This run uses the ASAP7 PDK with modified .lib files. The gates' delay, capacitance and power values were changed, so the results differ from those of the original ASAP7. The other PDK files (.lef, .gds, wire RC) are unchanged.

File: src/rtl/page_walker.sv
// page_walker: two-level hardware page-table walker feeding a TLB.
// A TLB miss (VPN) is accepted when idle. The walker then reads the level-1 and
// level-2 PTEs over a request/response memory port. It finishes with a one-cycle
// TLB fill strobe or a one-cycle page-fault pulse. Only one walk runs at a time.
// Optional build macro PAGE_WALKER_SUPERPAGE_EN: a valid level-1 PTE with the L
// bit set ends the walk as a superpage leaf. A misaligned superpage faults.
//
// Handshakes: a request transfers on a clock edge where mem_req_valid and
// mem_req_ready are both high. While mem_req_valid is high, mem_req_addr is held
// stable. A miss transfers on an edge where miss_valid and miss_ready are both
// high. mem_resp_valid is honoured only in the cycles after the request handshake.
// Address layout assumes page_offset_bits == level_bits + 2 (4-byte PTEs).
module page_walker #(
    parameter int ram_address_width = 32,
    parameter int page_offset_bits  = 12,
    parameter int level_bits        = 10,
    parameter int pte_width         = 32,
    localparam int paw              = ram_address_width - page_offset_bits
) (
    input  logic                         clk,
    input  logic                         rst,
    input  logic [paw-1:0]               root_ppn,
    input  logic                         miss_valid,
    output logic                         miss_ready,
    input  logic [paw-1:0]               miss_vpn,
    output logic                         mem_req_valid,
    input  logic                         mem_req_ready,
    output logic [ram_address_width-1:0] mem_req_addr,
    input  logic                         mem_resp_valid,
    input  logic [pte_width-1:0]         mem_resp_data,
    output logic                         tlb_write_enable,
    output logic [paw-1:0]               tlb_key,
    output logic [paw-1:0]               tlb_value,
    output logic                         fault,
    output logic [paw-1:0]               fault_vpn,
    output logic                         busy,
    output logic [2:0]                   dbg_state
);

    typedef enum logic [2:0] {
        IDLE    = 3'd0,
        L1_REQ  = 3'd1,
        L1_WAIT = 3'd2,
        L2_REQ  = 3'd3,
        L2_WAIT = 3'd4,
        RESP    = 3'd5
    } state_t;

    state_t         state, state_next;
    logic [paw-1:0] vpn_q;
    logic [paw-1:0] root_q;
    logic [paw-1:0] l1_ppn_q;
    logic           res_fault_q;

    // PTE fields of the incoming response
    logic           pte_v;
    logic [paw-1:0] pte_ppn;
    logic           unused_pte_bits;
    assign pte_v           = mem_resp_data[0];
    assign pte_ppn         = mem_resp_data[pte_width-1 -: paw];
    assign unused_pte_bits = ^mem_resp_data;

`ifdef PAGE_WALKER_SUPERPAGE_EN
    logic           pte_l;
    logic           sp_misaligned;
    logic [paw-1:0] sp_ppn;
    assign pte_l         = mem_resp_data[1];
    assign sp_misaligned = |mem_resp_data[page_offset_bits +: level_bits];
    assign sp_ppn        = {mem_resp_data[pte_width-1 -: level_bits], vpn_q[level_bits-1:0]};
`endif

    // State register; reset aborts any walk and drops outstanding responses
    always_ff @(posedge clk) begin
        if (rst) state <= IDLE;
        else     state <= state_next;
    end

    // Next-state logic
    always_comb begin
        state_next = state;
        case (state)
            IDLE:    if (miss_valid) state_next = L1_REQ;
            L1_REQ:  if (mem_req_ready) state_next = L1_WAIT;
            L1_WAIT: begin
                if (mem_resp_valid) begin
                    if (!pte_v) state_next = RESP;
`ifdef PAGE_WALKER_SUPERPAGE_EN
                    else if (pte_l) state_next = RESP;
`endif
                    else state_next = L2_REQ;
                end
            end
            L2_REQ:  if (mem_req_ready) state_next = L2_WAIT;
            L2_WAIT: if (mem_resp_valid) state_next = RESP;
            RESP:    state_next = IDLE;
            default: state_next = IDLE;
        endcase
    end

    // Outputs decoded from the current state
    always_comb begin
        miss_ready       = (state == IDLE);
        busy             = (state != IDLE);
        mem_req_valid    = (state == L1_REQ) || (state == L2_REQ);
        mem_req_addr     = '0;
        tlb_write_enable = (state == RESP) && !res_fault_q;
        fault            = (state == RESP) && res_fault_q;
        dbg_state        = state;
        if (state == L1_REQ)
            mem_req_addr = {root_q, vpn_q[2*level_bits-1:level_bits], 2'b00};
        else if (state == L2_REQ)
            mem_req_addr = {l1_ppn_q, vpn_q[level_bits-1:0], 2'b00};
    end

    // Walk context and result registers; results are loaded on the way into RESP
    always_ff @(posedge clk) begin
        if (rst) begin
            vpn_q       <= '0;
            root_q      <= '0;
            l1_ppn_q    <= '0;
            res_fault_q <= 1'b0;
            tlb_key     <= '0;
            tlb_value   <= '0;
            fault_vpn   <= '0;
        end else begin
            case (state)
                IDLE: begin
                    if (miss_valid) begin
                        vpn_q  <= miss_vpn;
                        root_q <= root_ppn;
                    end
                end
                L1_WAIT: begin
                    if (mem_resp_valid) begin
                        if (!pte_v) begin
                            res_fault_q <= 1'b1;
                            fault_vpn   <= vpn_q;
                        end
`ifdef PAGE_WALKER_SUPERPAGE_EN
                        else if (pte_l) begin
                            if (sp_misaligned) begin
                                res_fault_q <= 1'b1;
                                fault_vpn   <= vpn_q;
                            end else begin
                                res_fault_q <= 1'b0;
                                tlb_key     <= vpn_q;
                                tlb_value   <= sp_ppn;
                            end
                        end
`endif
                        else begin
                            l1_ppn_q <= pte_ppn;
                        end
                    end
                end
                L2_WAIT: begin
                    if (mem_resp_valid) begin
                        if (!pte_v) begin
                            res_fault_q <= 1'b1;
                            fault_vpn   <= vpn_q;
                        end else begin
                            res_fault_q <= 1'b0;
                            tlb_key     <= vpn_q;
                            tlb_value   <= pte_ppn;
                        end
                    end
                end
                default: ;
            endcase
        end
    end

endmodule

File: config.mk
export PLATFORM = asap7
export DESIGN_NAME = page_walker
export DESIGN_NICKNAME = d
export VERILOG_FILES = /design/src/rtl/page_walker.sv
export SDC_FILE = /design/constraint.sdc
export NUM_CORES = 1
export LEC_CHECK = 0
export BC_NLDM_LIB_FILES = /design/modified/asap7sc7p5t_AO_RVT_FF_nldm_211120.lib /design/modified/asap7sc7p5t_INVBUF_RVT_FF_nldm_220122.lib /design/modified/asap7sc7p5t_OA_RVT_FF_nldm_211120.lib /design/modified/asap7sc7p5t_SIMPLE_RVT_FF_nldm_211120.lib /design/modified/asap7sc7p5t_SEQ_RVT_FF_nldm_220123.lib
export BUFFER_PORTS_ARGS = -buffer_cell BUFx2_ASAP7_75t_R
export CORE_MARGIN = 1.5
export CORE_UTILIZATION = 25
export CORNER = BC
export CTS_CLUSTER_SIZE = 8
export DETAILED_ROUTE_END_ITERATION = 10
export HOLD_SLACK_MARGIN = 15.0
export PLACE_DENSITY_LB_ADDON = 0.15
export SLEW_MARGIN = 10
export SYNTH_ARGS = -nofsm -noshare
export SYNTH_HDL_FRONTEND = slang
export SYNTH_SLANG_ARGS = --single-unit
File: constraint.sdc
# times in ps, capacitances in fF
create_clock -name clk -period 227 [get_ports clk]
set_clock_uncertainty 20 [all_clocks]
set_input_delay 34.05 -clock clk [delete_from_list [all_inputs] [get_ports clk]]
set_output_delay 34.05 -clock clk [all_outputs]
set_load 1 [all_outputs]
File: asap7_excerpts/config.mk
# Excerpt of asap7/config.mk
# The design's config.mk overrides what is set with ?=.
export DONT_USE_CELLS          = *x1p*_ASAP7* *xp*_ASAP7*
export DONT_USE_CELLS          += SDF* ICG*
export IO_PLACER_H             ?= M4
export IO_PLACER_V             ?= M5
export MIN_ROUTING_LAYER       ?= M2
export MIN_CLK_ROUTING_LAYER   ?= M4
export MAX_ROUTING_LAYER       ?= M7
File: asap7_excerpts/tech.lef
# Excerpt of asap7/lef/asap7_tech_1x_201209.lef
LAYER M1
  TYPE ROUTING ;
  DIRECTION VERTICAL ;
  PITCH 0.036 ;
  WIDTH 0.018 ;
END M1
LAYER M2
  TYPE ROUTING ;
  DIRECTION HORIZONTAL ;
  WIDTH 0.018 ;
  PITCH 0.045 0.036 ;
END M2
LAYER M3
  TYPE ROUTING ;
  DIRECTION VERTICAL ;
  PITCH 0.036 ;
  WIDTH 0.018 ;
END M3
LAYER M4
  TYPE ROUTING ;
  DIRECTION HORIZONTAL ;
  PITCH 0.048 ;
  WIDTH 0.024 ;
END M4
LAYER M5
  TYPE ROUTING ;
  DIRECTION VERTICAL ;
  PITCH 0.048 ;
  WIDTH 0.024 ;
END M5
LAYER M6
  TYPE ROUTING ;
  DIRECTION HORIZONTAL ;
  PITCH 0.064 ;
  WIDTH 0.032 ;
END M6
LAYER M7
  TYPE ROUTING ;
  DIRECTION VERTICAL ;
  PITCH 0.064 ;
  WIDTH 0.032 ;
  TYPE ROUTING ;
  DIRECTION VERTICAL ;
END M7
# Excerpt of asap7/lef/asap7sc7p5t_28_R_1x_220121a.lef
SITE asap7sc7p5t
  CLASS CORE ;
  SIZE 0.054 BY 0.270 ;
END asap7sc7p5t
File: asap7_excerpts/setRC.tcl
# Excerpt of asap7/setRC.tcl
# Resistance in kohm and capacitance in fF, per um of wire. Final timing uses extracted values instead.
set_layer_rc -layer M2 -resistance 4.62311E-02 -capacitance 1.84542E-01
set_layer_rc -layer M3 -resistance 3.63251E-02 -capacitance 1.53955E-01
set_layer_rc -layer M4 -resistance 2.03083E-02 -capacitance 1.89434E-01
set_layer_rc -layer M5 -resistance 1.93005E-02 -capacitance 1.71593E-01
set_layer_rc -layer M6 -resistance 1.18619E-02 -capacitance 1.76146E-01
set_layer_rc -layer M7 -resistance 1.25311E-02 -capacitance 1.47030E-01
set_wire_rc -signal -resistance 3.23151E-02 -capacitance 1.73323E-01
set_wire_rc -clock -resistance 5.13971E-02 -capacitance 1.44549E-01
File: asap7_excerpts/modified/cells.lib
/* modified .lib: these are not the original PDK's values */
/* Excerpt of the modified library that the flow read. Cells: for some kinds of gate, the type with
   the most total area after synthesis (run 1). Some cells of the worst setup path after synthesis
   (run 1) are included. Some of that path's arcs have their delay table, with only the index points
   near the path's slews and loads. Where several tables fit an arc's edges, the slowest sets its
   delay; tables that set no delay on this path are left out. Further tables are examples, with
   their first few index points only. Units and nominal conditions, the same in each file, are given
   once. Everything else is left out. */
/* /design/modified/asap7sc7p5t_AO_RVT_FF_nldm_211120.lib (modified) */
library (asap7sc7p5t_AO_RVT_FF_nldm_211120) {
  delay_model : table_lookup;
  capacitive_load_unit (1,ff);
  leakage_power_unit : "1pW";
  time_unit : "1ps";
  voltage_unit : "1V";
  nom_voltage : 0.77;
  lu_table_template (delay_template_7x7_x1) {
    variable_1 : input_net_transition;
    variable_2 : total_output_net_capacitance;
  }
  cell (AO21x1_ASAP7_75t_R) {
    area : 0.08748;
    leakage_power () {
      value : 65.6121;
    }
    pin (Y) {
      direction : output;
      function : "(A1 * A2) + (B)";
      max_capacitance : 46.08;
      timing () {
        related_pin : "A1";
        timing_sense : positive_unate;
        timing_type : combinational;
        cell_rise (delay_template_7x7_x1) {
          index_1 ("5, 10");
          index_2 ("0.72, 1.44");
          values ( \
            "11.4441, 13.5553", \
            "12.259, 14.3736" \
          );
        }
      }
    }
    pin (A1) {
      direction : input;
      capacitance : 0.694409;
    }
    pin (A2) {
      direction : input;
      capacitance : 0.710274;
    }
    pin (B) {
      direction : input;
      capacitance : 0.710599;
    }
  }
}
/* /design/modified/asap7sc7p5t_INVBUF_RVT_FF_nldm_220122.lib (modified) */
library (asap7sc7p5t_INVBUF_RVT_FF_nldm_211120) {
  lu_table_template (delay_template_7x7_x1) {
    variable_1 : input_net_transition;
    variable_2 : total_output_net_capacitance;
  }
  cell (BUFx2_ASAP7_75t_R) {
    area : 0.0729;
    leakage_power () {
      value : 76.5412;
    }
    pin (Y) {
      direction : output;
      function : "A";
      max_capacitance : 92.16;
    }
    pin (A) {
      direction : input;
      capacitance : 0.536649;
    }
  }
  cell (BUFx3_ASAP7_75t_R) {
    area : 0.08748;
    pin (Y) {
      direction : output;
      function : "A";
      max_capacitance : 92.16;
      timing () {
        related_pin : "A";
        timing_sense : positive_unate;
        timing_type : combinational;
        cell_fall (delay_template_7x7_x1) {
          index_1 ("5, 10, 20, 40");
          index_2 ("1.44, 2.88, 5.76, 11.52, 23.04");
          values ( \
            "9.98375, 11.3043, 13.5317, 17.4658, 24.9083", \
            "11.3071, 12.6287, 14.8505, 18.7862, 26.2399", \
            "13.8363, 15.1547, 17.3807, 21.3269, 28.7746", \
            "17.5947, 19.0187, 21.3435, 25.3673, 32.8503" \
          );
        }
      }
    }
    pin (A) {
      direction : input;
      capacitance : 0.644967;
    }
  }
  cell (INVx1_ASAP7_75t_R) {
    area : 0.04374;
    leakage_power () {
      value : 36.204;
    }
    pin (Y) {
      direction : output;
      function : "!A";
      max_capacitance : 46.08;
      timing () {
        related_pin : "A";
        timing_sense : negative_unate;
        timing_type : combinational;
        cell_fall (delay_template_7x7_x1) {
          index_1 ("10, 20");
          index_2 ("0.72, 1.44");
          values ( \
            "5.5558, 7.46051", \
            "6.99492, 9.55059" \
          );
        }
      }
    }
    pin (A) {
      direction : input;
      capacitance : 0.752088;
    }
  }
}
/* /design/modified/asap7sc7p5t_OA_RVT_FF_nldm_211120.lib (modified) */
library (asap7sc7p5t_OA_RVT_FF_nldm_211120) {
  lu_table_template (delay_template_7x7_x1) {
    variable_1 : input_net_transition;
    variable_2 : total_output_net_capacitance;
  }
  power_lut_template (power_template_7x7_x1) {
    variable_1 : input_transition_time;
    variable_2 : total_output_net_capacitance;
  }
  cell (OA211x2_ASAP7_75t_R) {
    area : 0.11664;
    leakage_power () {
      value : 105.475;
    }
    pin (Y) {
      direction : output;
      function : "(A1 * B * C) + (A2 * B * C)";
      max_capacitance : 92.16;
      timing () {
        related_pin : "B";
        timing_sense : positive_unate;
        timing_type : combinational;
        when : "(A1 * !A2 * C)";
        cell_rise (delay_template_7x7_x1) {
          index_1 ("10, 20, 40");
          index_2 ("1.44, 2.88, 5.76");
          values ( \
            "18.9042, 21.4898, 25.7907", \
            "20.8258, 23.4118, 27.7091", \
            "23.8325, 26.4405, 30.7945" \
          );
        }
      }
      internal_power () {
        related_pin : "C";
        when : "(!A1 * A2 * B)";
        rise_power (power_template_7x7_x1) {
          index_1 ("5, 10, 20");
          index_2 ("1.44, 2.88, 5.76");
          values ( \
            "0.338619, 0.347472, 0.361096", \
            "0.335479, 0.344032, 0.357774", \
            "0.331582, 0.338807, 0.343021" \
          );
        }
      }
    }
    pin (A1) {
      direction : input;
      capacitance : 0.541166;
    }
    pin (A2) {
      direction : input;
      capacitance : 0.570419;
    }
    pin (B) {
      direction : input;
      capacitance : 0.437017;
    }
    pin (C) {
      direction : input;
      capacitance : 0.447261;
    }
  }
}
/* /design/modified/asap7sc7p5t_SIMPLE_RVT_FF_nldm_211120.lib (modified) */
library (asap7sc7p5t_SIMPLE_RVT_FF_nldm_250407) {
  lu_table_template (delay_template_7x7) {
    variable_1 : input_net_transition;
    variable_2 : total_output_net_capacitance;
  }
  power_lut_template (power_template_7x7) {
    variable_1 : input_transition_time;
    variable_2 : total_output_net_capacitance;
  }
  cell (AND3x1_ASAP7_75t_R) {
    area : 0.08748;
    cell_leakage_power : 53.5203;
    leakage_power () {
      value : 53.5203;
    }
    pin (Y) {
      direction : output;
      function : "(A * B * C)";
      max_capacitance : 46.08;
      timing () {
        related_pin : "A";
        timing_sense : positive_unate;
        timing_type : combinational;
        cell_rise (delay_template_7x7) {
          index_1 ("5, 10");
          index_2 ("0.72, 1.44");
          values ( \
            "23.2499, 27.0286", \
            "25.1034, 28.8611" \
          );
        }
      }
    }
    pin (A) {
      direction : input;
      capacitance : 0.685988;
    }
    pin (B) {
      direction : input;
      capacitance : 0.643069;
    }
    pin (C) {
      direction : input;
      capacitance : 0.677688;
    }
  }
  cell (NAND2x1_ASAP7_75t_R) {
    area : 0.08748;
    cell_leakage_power : 86.8971;
    leakage_power () {
      value : 86.8971;
    }
    pin (Y) {
      direction : output;
      function : "(!A) + (!B)";
      max_capacitance : 46.08;
      timing () {
        related_pin : "B";
        timing_sense : negative_unate;
        timing_type : combinational;
        cell_rise (delay_template_7x7) {
          index_1 ("10, 20");
          index_2 ("0.72, 1.44");
          values ( \
            "6.47721, 8.2306", \
            "8.33835, 10.6572" \
          );
        }
      }
      internal_power () {
        related_pin : "B";
        rise_power (power_template_7x7) {
          index_1 ("5, 10, 20");
          index_2 ("0.72, 1.44, 2.88");
          values ( \
            "0.266762, 0.291657, 0.314435", \
            "0.243302, 0.264902, 0.290024", \
            "0.235009, 0.24793, 0.265265" \
          );
        }
      }
    }
    pin (A) {
      direction : input;
      capacitance : 0.906343;
    }
    pin (B) {
      direction : input;
      capacitance : 0.907662;
    }
  }
  cell (OR2x2_ASAP7_75t_R) {
    area : 0.08748;
    cell_leakage_power : 95.0511;
    leakage_power () {
      value : 95.0511;
    }
    pin (Y) {
      direction : output;
      function : "(A) + (B)";
      max_capacitance : 92.16;
    }
    pin (A) {
      direction : input;
      capacitance : 0.43633;
    }
    pin (B) {
      direction : input;
      capacitance : 0.434752;
    }
  }
  cell (OR4x1_ASAP7_75t_R) {
    area : 0.10206;
    pin (Y) {
      direction : output;
      function : "(A) + (B) + (C) + (D)";
      max_capacitance : 46.08;
      timing () {
        related_pin : "B";
        timing_sense : positive_unate;
        timing_type : combinational;
        cell_fall (delay_template_7x7) {
          index_1 ("5, 10");
          index_2 ("2.88, 5.76, 11.52");
          values ( \
            "35.3943, 44.3393, 60.2969", \
            "36.4564, 45.406, 61.3604" \
          );
        }
      }
    }
    pin (A) {
      direction : input;
      capacitance : 0.499267;
    }
    pin (B) {
      direction : input;
      capacitance : 0.46637;
    }
    pin (C) {
      direction : input;
      capacitance : 0.465374;
    }
    pin (D) {
      direction : input;
      capacitance : 0.479137;
    }
  }
  cell (TIELOx1_ASAP7_75t_R) {
    area : 0.04374;
    cell_leakage_power : 1.35167;
    leakage_power () {
      value : 1.35167;
    }
    pin (L) {
      direction : output;
      function : "0";
    }
  }
  cell (XOR2x1_ASAP7_75t_R) {
    area : 0.17496;
    cell_leakage_power : 249.576;
    leakage_power () {
      value : 249.576;
    }
    pin (Y) {
      direction : output;
      function : "(A * !B) + (!A * B)";
      max_capacitance : 46.08;
      timing () {
        related_pin : "A";
        timing_sense : non_unate;
        timing_type : combinational;
        cell_rise (delay_template_7x7) {
          index_1 ("5, 10");
          index_2 ("0.72, 1.44");
          values ( \
            "10.1586, 12.6242", \
            "11.5736, 14.0504" \
          );
        }
      }
    }
    pin (A) {
      direction : input;
      capacitance : 1.80248;
    }
    pin (B) {
      direction : input;
      capacitance : 1.79874;
    }
  }
}
/* /design/modified/asap7sc7p5t_SEQ_RVT_FF_nldm_220123.lib (modified) */
library (asap7sc7p5t_SEQ_RVT_FF_nldm_220123) {
  lu_table_template (delay_template_7x7) {
    variable_1 : input_net_transition;
    variable_2 : total_output_net_capacitance;
  }
  power_lut_template (passive_power_template_7x1) {
    variable_1 : input_transition_time;
  }
  cell (DFFHQNx1_ASAP7_75t_R) {
    area : 0.2916;
    leakage_power () {
      value : 198.921;
    }
    pin (QN) {
      direction : output;
      function : "IQN";
      max_capacitance : 46.08;
      timing () {
        related_pin : "CLK";
        timing_sense : non_unate;
        timing_type : rising_edge;
        cell_rise (delay_template_7x7) {
          index_1 ("5, 10, 20");
          index_2 ("1.44, 2.88");
          values ( \
            "50.8081, 58.2701", \
            "52.9084, 60.3789", \
            "56.4783, 63.9389" \
          );
        }
      }
    }
    pin (CLK) {
      direction : input;
      capacitance : 0.53767;
      internal_power () {
        when : "(!D * !QN)";
        fall_power (passive_power_template_7x1) {
          index_1 ("5, 10, 20");
          values ( \
            "0.912422, 0.905057, 0.898503" \
          );
        }
      }
    }
    pin (D) {
      direction : input;
      capacitance : 0.639991;
    }
    ff (IQN,IQNN) {
      clocked_on : "CLK";
      next_state : "!D";
    }
  }
}
The following results are with the modified .lib, not the original.
---- The excerpt's cells in the synthesized netlist (run 1) ----
cells by type
  library cell      number  total area (um2)
  DFFHQNx1          124     36.158
  OA211x2           151     17.613
  NAND2x1           92      8.048
  INVx1             107     4.680
  AO21x1            42      3.674
  BUFx2             49      3.572
  OR2x2             20      1.750
  BUFx3             7       0.612
  AND3x1            5       0.437
  OR4x1             4       0.408
  XOR2x1            1       0.175
  TIELOx1           1       0.044
  other types (11)  20      2.202
  total             623     79.374

---- Cell delays on the worst setup path before layout (run 1) ----
OpenSTA, ideal clock, no wires.
launch
  kind .................................... register -> register
  clock arrival at the launching flip-flop .. 0.0 ps
arc by arc
  library cell  pins       edges         input slew (ps)  fanout  output load (fF)  cell delay (ps)  output arrival (ps)
  DFFHQNx1      CLK to QN  rise to rise  0.0              2       2.44              53.9             53.9
  BUFx3         A to Y     rise to rise  32.0             10      6.73              19.3             73.2
  INVx1         A to Y     rise to fall  14.0             2       1.00              7.0              80.1
  OR4x1         B to Y     fall to fall  8.1              6       2.92              36.2             116.3
  BUFx3         A to Y     fall to fall  23.6             10      4.97              17.5             133.8
  BUFx3         A to Y     fall to fall  9.8              10      9.08              17.1             150.9
  NAND2x1       B to Y     fall to rise  14.8             1       0.44              6.6              157.4
  OA211x2       B to Y     rise to rise  10.3             1       0.64              17.5             175.0
end of the path
  arrival ................................. 175.0 ps
  required time ........................... 186.3 ps
  path slack .............................. 11.4 ps

The following results are with the modified .lib, not the original.
==> flow_metrics.tcl, run 1 <==
set metrics [dict create \
    status "finished, violations left" \
    violations "negative setup slack" \
    drc 0 \
    period_share 1.11 \
    htreeDepth 4 \
    yosysUniqueCellTypes 23 \
    finish.utilization 0.415 \
    critPathArrivalTime_ps 198 \
    port_buffers 163 \
    ant_nets 0 \
    die-area_um2 433 \
    cp-start-kind "register" \
    die_x_um 20.8 \
    p_leak_nw 96.2 \
    hold_path.class "input port to register" \
    fillers 1560 \
    layout_setup_ws_ps -25.3 \
    route.vias.total 7830 \
    rsz0062_at_grt "true" \
    cts.sinks 124 \
    gp_congestion 0.533 \
    hpwl_um 1580 \
    clk_pin_slew_ps 10 \
    drt_iter0_markers 154 \
    cts_root_buffer "BUFx4" \
    clk_latency_ps 49 \
    grt_pass1_wl_um 3620 \
    synth_area_per_cell_um2 0.127 \
    synth_area_um2 79.4 \
    cts_tree "built" \
    fmax_ghz 3.96 \
    vias_per_cell 6.21 \
    chipHeight_um 20.8 \
    wl_per_cell_um 2.16 \
    n_antenna_cell 0 \
    wl_um 2730 \
    cap_violations 0 \
    place_area_um2 93.5 \
    worst_pin_slew_ps 80.2 \
    worst-path-max-fanout 10 \
    grt_use_total 0.0665 \
    final_cell_area_um2 130 \
    mostFrequentLayoutCell "BUFx2" \
    numCtsBuffers 17 \
    areaGrowthSynthToFinish_pct 63.2 \
    finalSetupViolations 104 \
    drive_gt1_frac 0.678 \
    core_um2 312 \
    relSlewSlack 0.749 \
    synthCells 623 \
    ir_drop_v 0.00592 \
    finalHoldViolations 0 \
    ys_ff_latch 124 \
    grt_overflow_total 0 \
    rows 65 \
    ios 177 \
    nNetsFinal 1194 \
    ys_warn_count 1 \
    start_util 0.255 \
    grt_start_max_net_pins 58 \
    cp-end-kind "output port" \
    yosysSeqAreaShare 0.456 \
    final_cell_mix "424 x BUFx2, 151 x OA211x2, 123 x DFFHQNx1" \
    powerDensity_nw_per_um2 19800 \
    clockBufferDepth 2 \
    slew_violations 0 \
    fin_crit_ps 252 \
    timing.hold.ws_ps 16.1 \
    worstPathRequired_ps 173 \
    grt_pass1_vias 6870 \
    drt_first_pass_iters 5 \
    post-place-ws_ps -0.000930 \
    crit_type "register to output port" \
]
## cell families after synthesis
kind of cell	count (synthesis)	share of synthesized area
other cells	1	0.000551
buf+inv	168	0.119
xor+xnor	2	0.00422
flops	124	0.456
simple gates	128	0.143
compound gates	200	0.278
## worst max-delay path, cell delays in order, from the launching register on
cell and delay, ps:
DFFHQNx2 60, INVx2 8, AND2x4 27, BUFx6f 14
OA211x2 25, BUFx3 11
## stage by stage
stage	setup TNS [ps]	power [mW]	std cells
global route	-1575	2.62	1260
finish	-1052	2.56	1260
detailed placement	0	1.51	881
CTS	-653	2.48	1122
floorplan	0	1.42	624
global placement	0	1.51	881
## cell usage after synthesis (all sizes together)
| cell | number | area share |
|---|---|---|
| BUF | 59 | 0.058 |
| AND4 | 3 | 0.0040 |
| TIELO | 1 | 0.00055 |
| NAND2 | 92 | 0.10 |
| AND2 | 3 | 0.0033 |
| INV | 109 | 0.061 |
| AO21 | 42 | 0.046 |
| XNOR2 | 1 | 0.0020 |
| XOR2 | 1 | 0.0022 |
| DFFHQN | 124 | 0.46 |
| OR5 | 1 | 0.0015 |
| OA21 | 3 | 0.0039 |
| OR2 | 20 | 0.022 |
| AND3 | 5 | 0.0055 |
| AO32 | 1 | 0.0015 |
| OA211 | 151 | 0.22 |
| AOI21 | 3 | 0.0044 |
| OR4 | 4 | 0.0051 |
## where the power goes
part / switching [mW] / internal [mW]
Combinational: 0.204 / 0.345
Clock: 0.423 / 0.453
Sequential: 0.0258 / 1.11
Total: 0.653 / 1.91
## state kept, by name, indices dropped and copies added (netlist names)
signal,cells
dbg_state,3
fault_vpn,20
root_q,20
tlb_value,20
vpn_q,20
tlb_key,20
res_fault_q,1
l1_ppn_q,20
## worst paths after layout
kind / startpoint / endpoint / slack (ps) / depth (start not counted)
worst min-delay path: mem_resp_data[14] / l1_ppn_q[2]$_SDFFE_PP0P_ / 16 / 6
worst max-delay path: dbg_state[0]$_SDFFE_PP0P_ / mem_req_addr[29] / -25 / 5
worst max register to register: dbg_state[1]$_SDFFE_PP0P_ / fault_vpn[16]$_SDFFE_PP0P_ / -10 / 10
worst min register to register: fault_vpn[4]$_SDFFE_PP0P_ / fault_vpn[4]$_SDFFE_PP0P_ / 39 / 2
## metal layers
layer	up-vias	GRT usage	wire length, um
M1	3070	-	-
M2	4212	0.151	1080
M3	445	0.126	1290
M4	103	0.0248	233
M5	0	0.0231	120
M6	0	0	0
M7	-	0	0
## final cells by class
type,instances,area [um^2],area share
timing repair buffer,533,44.8,0.346
sequential,124,36.2,0.279
multi-input combinational,330,34.8,0.268
inverter,109,4.93,0.0380
tap,130,3.79,0.0293
clock buffer,18,3.44,0.0266
clock inverter,14,1.52,0.0117
tie,2,0.0875,0.000675
## repair_timing
item	4_1_cts	5_1_grt
hold endpoints to repair	92	71
gates resized for setup	40	92
setup buffers	22	21
endpoints found under the setup margin	36	76
pin swaps	6	25
hold buffers	188	110
cloned	2	14
Note: power is estimated with default switching activity, not from simulation.
==> run 2: changes to the inputs <==
--- a/config.mk
+++ b/config.mk
@@ -14,6 +14,8 @@
 export DETAILED_ROUTE_END_ITERATION = 10
 export HOLD_SLACK_MARGIN = 15.0
 export PLACE_DENSITY_LB_ADDON = 0.15
+export SETUP_SLACK_MARGIN = 40.0
+export SKIP_LAST_GASP = 1
 export SLEW_MARGIN = 10
 export SYNTH_ARGS = -nofsm -noshare
 export SYNTH_HDL_FRONTEND = slang
The following results are with the modified .lib, not the original.
==> flow_metrics.tcl, run 2 (synthesis results as in run 1) <==
set metrics [dict create \
    hold_path.class "input port to register" \
    clk_latency_ps 50 \
    p_switching_mw 0.625 \
    seqPwrFrac 0.445 \
    critPathArrivalTime_ps 272 \
    fmax_ghz 3.92 \
    p_total_mw 2.55 \
    worst_pin_slew_ps 95.9 \
    htreeDepth 4 \
    cts_tree "built" \
    areaGrowthSynthToFinish_pct 69.0 \
    hp-start "miss_vpn[19]" \
    clockBufferDepth 2 \
    grt_start_max_net_pins 43 \
    cap_violations 0 \
    rsz0062_at_grt "true" \
    crit_type "register to register" \
    numCtsBuffers 17 \
    die-area_um2 433 \
    start_util 0.255 \
    grt_pass1_vias 7163 \
    slew_violations 0 \
    grt_busiest_layer "M2" \
    nNetsFinal 1235 \
    grt_use_m4 0.0302 \
    grt_use_m2 0.164 \
    worstReg2RegStart "dbg_state[1]$_SDFFE_PP0P_" \
    hpwl_um 1610 \
    drive_gt1_frac 0.687 \
    worst-path-max-fanout 7 \
    dp_cells 882 \
    powerDensity_nw_per_um2 19000 \
    timing.hold.ws_ps 17.9 \
    cts.sinks 124 \
    fin_crit_ps 255 \
    clkPwrFrac 0.327 \
    rows 65 \
    vias_per_cell 6.24 \
    grt_pass1_wl_um 4070 \
    drc 0 \
    cp-start-kind "register" \
    grt_overflow_total 0 \
    p_comb_frac 0.228 \
    instances_no_fill 1301 \
    final_cell_mix "457 x BUFx2, 151 x OA211x2, 124 x DFFHQNx1" \
    worstSetupStartpoint "dbg_state[1]$_SDFFE_PP0P_" \
    relSlewSlack 0.700 \
    grt_use_total 0.0767 \
    drt_iter0_markers 156 \
    p_sw_frac 0.245 \
    gr-usage-m3 0.157 \
    die_x_um 20.8 \
    n_antenna_cell 0 \
    mostFrequentLayoutCell "BUFx2" \
    p_leak_nw 101 \
    worstPathRequired_ps 244 \
    wl_per_cell_um 2.25 \
    cts_root_buffer "BUFx4" \
    status "finished, violations left" \
    ios 177 \
    place_area_um2 93.9 \
    wl_um 2930 \
    gp_congestion 0.522 \
    finalSetupViolations 154 \
    p_int_mw 1.93 \
    cp-end-kind "register" \
    ir_drop_v 0.00597 \
    chipHeight_um 20.8 \
    final_cell_area_um2 134 \
    drt_first_pass_iters 4 \
    route.vias.total 8123 \
    period_share 1.12 \
    finalHoldViolations 0 \
    layout_setup_ws_ps -28.3 \
    ant_nets 0 \
    core_um2 312 \
    violations "negative setup slack" \
    port_buffers 163 \
    clk_pin_slew_ps 10 \
]
## run 2: changes by cell type in the layout (fill, tap and decap cells not counted), sizes merged
cell | before | now
BUF | 551 | 595
INV | 122 | 120
CKINVDC | 1 | 0
## run 2: through the flow
step,utilization,TNS (ps),setup WS (ps)
floorplan,-,0,18.0
global placement,0.301,0,7.89
detailed placement,0.301,0,7.83
CTS,0.392,-1131,-26.5
global route,0.430,-3090,-33.6
finish,0.430,-2305,-28.3
## run 2: worst max-delay path: stages (launching register included)
cell and delay, ps:
DFFHQNx1 55, BUFx6f 17, BUFx4f 11, BUFx6f 9, BUFx3 10, BUFx6f 9, BUFx6f 9, OR5x1 43
BUFx3 19, BUFx6f 13, NAND2x1 6, OA211x2 18
## run 2: repair_timing
action | CTS | global route
gates resized for setup | 117 | 44
hold buffers | 196 | 117
endpoints found under the hold margin | 84 | 41
pin swaps | 26 | 20
endpoints found under the setup margin | 162 | 162
gates cloned | 24 | 5
setup buffers | 30 | 15
## run 2: layout make-up
cell class	instances	area [um^2]
Clock inverter	11	0.816
Inverter	109	5.02
Multi-Input combinational cell	330	34.6
Timing Repair Buffer	574	49.9
Clock buffer	21	3.79
Tie cell	2	0.0875
Tap cell	130	3.79
Sequential cell	124	36.2
Fill cell	1559	178
## run 2: power groups by stage
stage	clock network, mW	registers [mW]	logic (mW)
detailed placement	0	1.16	0.352
CTS	0.844	1.14	0.518
floorplan	0	1.16	0.280
global route	0.873	1.14	0.604
finish	0.834	1.14	0.581
global placement	0	1.16	0.350
## run 2: path summary, 6_finish.rpt
check                                             endpoint  slack [ps]  cells past startpoint
worst min-delay path                vpn_q[19]$_SDFFE_PP0P_          18                      6
worst max register to register    l1_ppn_q[1]$_SDFFE_PP0P_         -28                     11
worst min register to register  tlb_value[14]$_SDFFE_PP0P_          39                      2
worst max-delay path              l1_ppn_q[1]$_SDFFE_PP0P_         -28                     11
## run 2: per-layer routing
layer	wire length (um)	up-vias
M1	-	3152
M2	1120	4409
M3	1450	473
M4	264	89
M5	93	0
M6	0	0
M7	0	-
==> run 3: changes to the inputs <==
--- a/config.mk
+++ b/config.mk
@@ -8,7 +8,7 @@
 export BC_NLDM_LIB_FILES = /design/modified/asap7sc7p5t_AO_RVT_FF_nldm_211120.lib /design/modified/asap7sc7p5t_INVBUF_RVT_FF_nldm_220122.lib /design/modified/asap7sc7p5t_OA_RVT_FF_nldm_211120.lib /design/modified/asap7sc7p5t_SIMPLE_RVT_FF_nldm_211120.lib /design/modified/asap7sc7p5t_SEQ_RVT_FF_nldm_220123.lib
 export BUFFER_PORTS_ARGS = -buffer_cell BUFx2_ASAP7_75t_R
 export CORE_MARGIN = 1.5
-export CORE_UTILIZATION = 25
+export CORE_UTILIZATION = 46
 export CORNER = BC
 export CTS_CLUSTER_SIZE = 8
 export DETAILED_ROUTE_END_ITERATION = 10
==> constraint.sdc (replaced) <==
# times in ps, capacitances in fF
create_clock -name clk -period 290 [get_ports clk]
set_clock_uncertainty 20 [all_clocks]
set_input_delay 43.5 -clock clk [delete_from_list [all_inputs] [get_ports clk]]
set_output_delay 43.5 -clock clk [all_outputs]
set_load 1 [all_outputs]
The following results are with the modified .lib, not the original.
==> flow_metrics.tcl, run 3 (synthesis results as in run 1) <==
set metrics [dict create \
    drt_first_pass_iters 4 \
    gp_congestion 0.582 \
    n_antenna_cell 0 \
    drt_iter0_markers 172 \
    htreeDepth 4 \
    worst-path-max-fanout 5 \
    die-area_um2 260 \
    layout_setup_ws_ps 34.7 \
    powerDensity_nw_per_um2 16500 \
    finish.utilization 0.663 \
    cp-start-kind "register" \
    rows 48 \
    finalSetupViolations 0 \
    cts.sinks 124 \
    route.vias.total 7076 \
    port_buffers 163 \
    clockBufferDepth 2 \
    ios 177 \
    vias_per_cell 6.53 \
    grt_overflow_total 0 \
    worstSetupStartpoint "dbg_state[2]$_SDFFE_PP0P_" \
    start_util 0.467 \
    rsz0062_at_grt "true" \
    grt_start_max_net_pins 62 \
    fin_crit_ps 255 \
    grt_pass1_wl_um 3240 \
    grt_use_total 0.0960 \
    regArea_um2 36.2 \
    finalHoldViolations 0 \
    worstReg2RegStart "dbg_state[2]$_SDFFE_PP0P_" \
    mostFrequentLayoutCell "BUFx2" \
    status "complete, no violations" \
    timing.hold.ws_ps 16.7 \
    nNetsFinal 1055 \
    setup-tns-final_ps 0 \
    cts_root_buffer "BUFx4" \
    post-place-ws_ps 55.8 \
    worst_pin_slew_ps 102 \
    cts_tree "built" \
    p_leak_nw 81.4 \
    drc 0 \
    ant_nets 0 \
    numCtsBuffers 17 \
    critPathArrivalTime_ps 192 \
    chipHeight_um 16.1 \
    final_cell_mix "355 x BUFx2, 151 x OA211x2, 124 x DFFHQNx1" \
    wl_um 2120 \
    slew_violations 0 \
    rrSetupSlack_ps 42 \
    clk_latency_ps 47 \
    areaGrowthSynthToFinish_pct 42.1 \
    crit_type "register to output port" \
    hpwl_um 1350 \
    ir_drop_v 0.00453 \
    fillers 938 \
    cp-end-kind "output port" \
    hold_path.class "input port to register" \
    grt_pass1_vias 6718 \
    drive_gt1_frac 0.616 \
    clk_pin_slew_ps 9 \
    hp-start "mem_resp_data[24]" \
    cap_violations 0 \
    wl_per_cell_um 1.95 \
    die_x_um 16.1 \
    relSlewSlack 0.681 \
    worstPathRequired_ps 227 \
    core_um2 170 \
    period_share 0.880 \
    multi_input_area_um2 34.0 \
    fmax_ghz 3.92 \
]
## run 3: changes by cell type in the layout (fill, tap and decap cells not counted), sizes merged
cell,previous run,this run
INV,120,116
BUF,595,416
## run 3: through the flow
step	total power [mW]	cells	instance area, um^2
after floorplan	1.11	624	79.4
after global placement	1.17	839	91.1
after detailed placement	1.17	839	91.1
after CTS	1.84	1058	110
after global routing	1.89	1084	113
final	1.86	1084	113
## run 3: path summary, 6_finish.rpt
kind	end	cells past startpoint
max reg2reg	vpn_q[5]$_SDFFE_PP0P_	10
min reg2reg	fault_vpn[3]$_SDFFE_PP0P_	2
max	tlb_write_enable	6
min	tlb_value[12]$_SDFFE_PP0P_	4
## run 3: cell type report
type,instances,area share
Sequential cell,124,0.321
Multi-Input combinational cell,330,0.302
Timing Repair Buffer,394,0.269
Inverter,109,0.0434
Clock buffer,22,0.0347
Tap cell,96,0.0248
Clock inverter,7,0.00440
Tie cell,2,0.000776
## run 3: timing repair
item                                    4_1_cts  5_1_grt
hold buffers                                178       16
endpoints found under the hold margin        83       10
endpoints found under the setup margin       35       52
pin swaps                                     1        2
cloned                                        3        1
setup buffers                                 9        9
resized for setup                            20       13
## run 3: per-layer routing
metal / global-route usage / vias to the layer above / wire [um]
M7: 0 / - / 0
M6: 0 / 0 / 0
M5: 0.0323 / 0 / 89
M4: 0.0353 / 95 / 228
M3: 0.196 / 501 / 1020
M2: 0.203 / 3690 / 772
M1: - / 2790 / -
## run 3: power by group
group          internal [mW]  leakage [nW]  total (mW)  switching (mW)
Sequential             0.872          26.8       0.890          0.0179
Clock                  0.348          3.53       0.614           0.266
Combinational          0.212          51.1       0.351           0.139
Total                   1.43          81.4        1.86           0.423
## run 3: critical path, stage by stage, from the launching register on
cell and delay, ps:
DFFHQNx1 47, BUFx3 17, BUFx3 13, INVx3 6, AND2x4 22, AND3x1 26
BUFx2 12
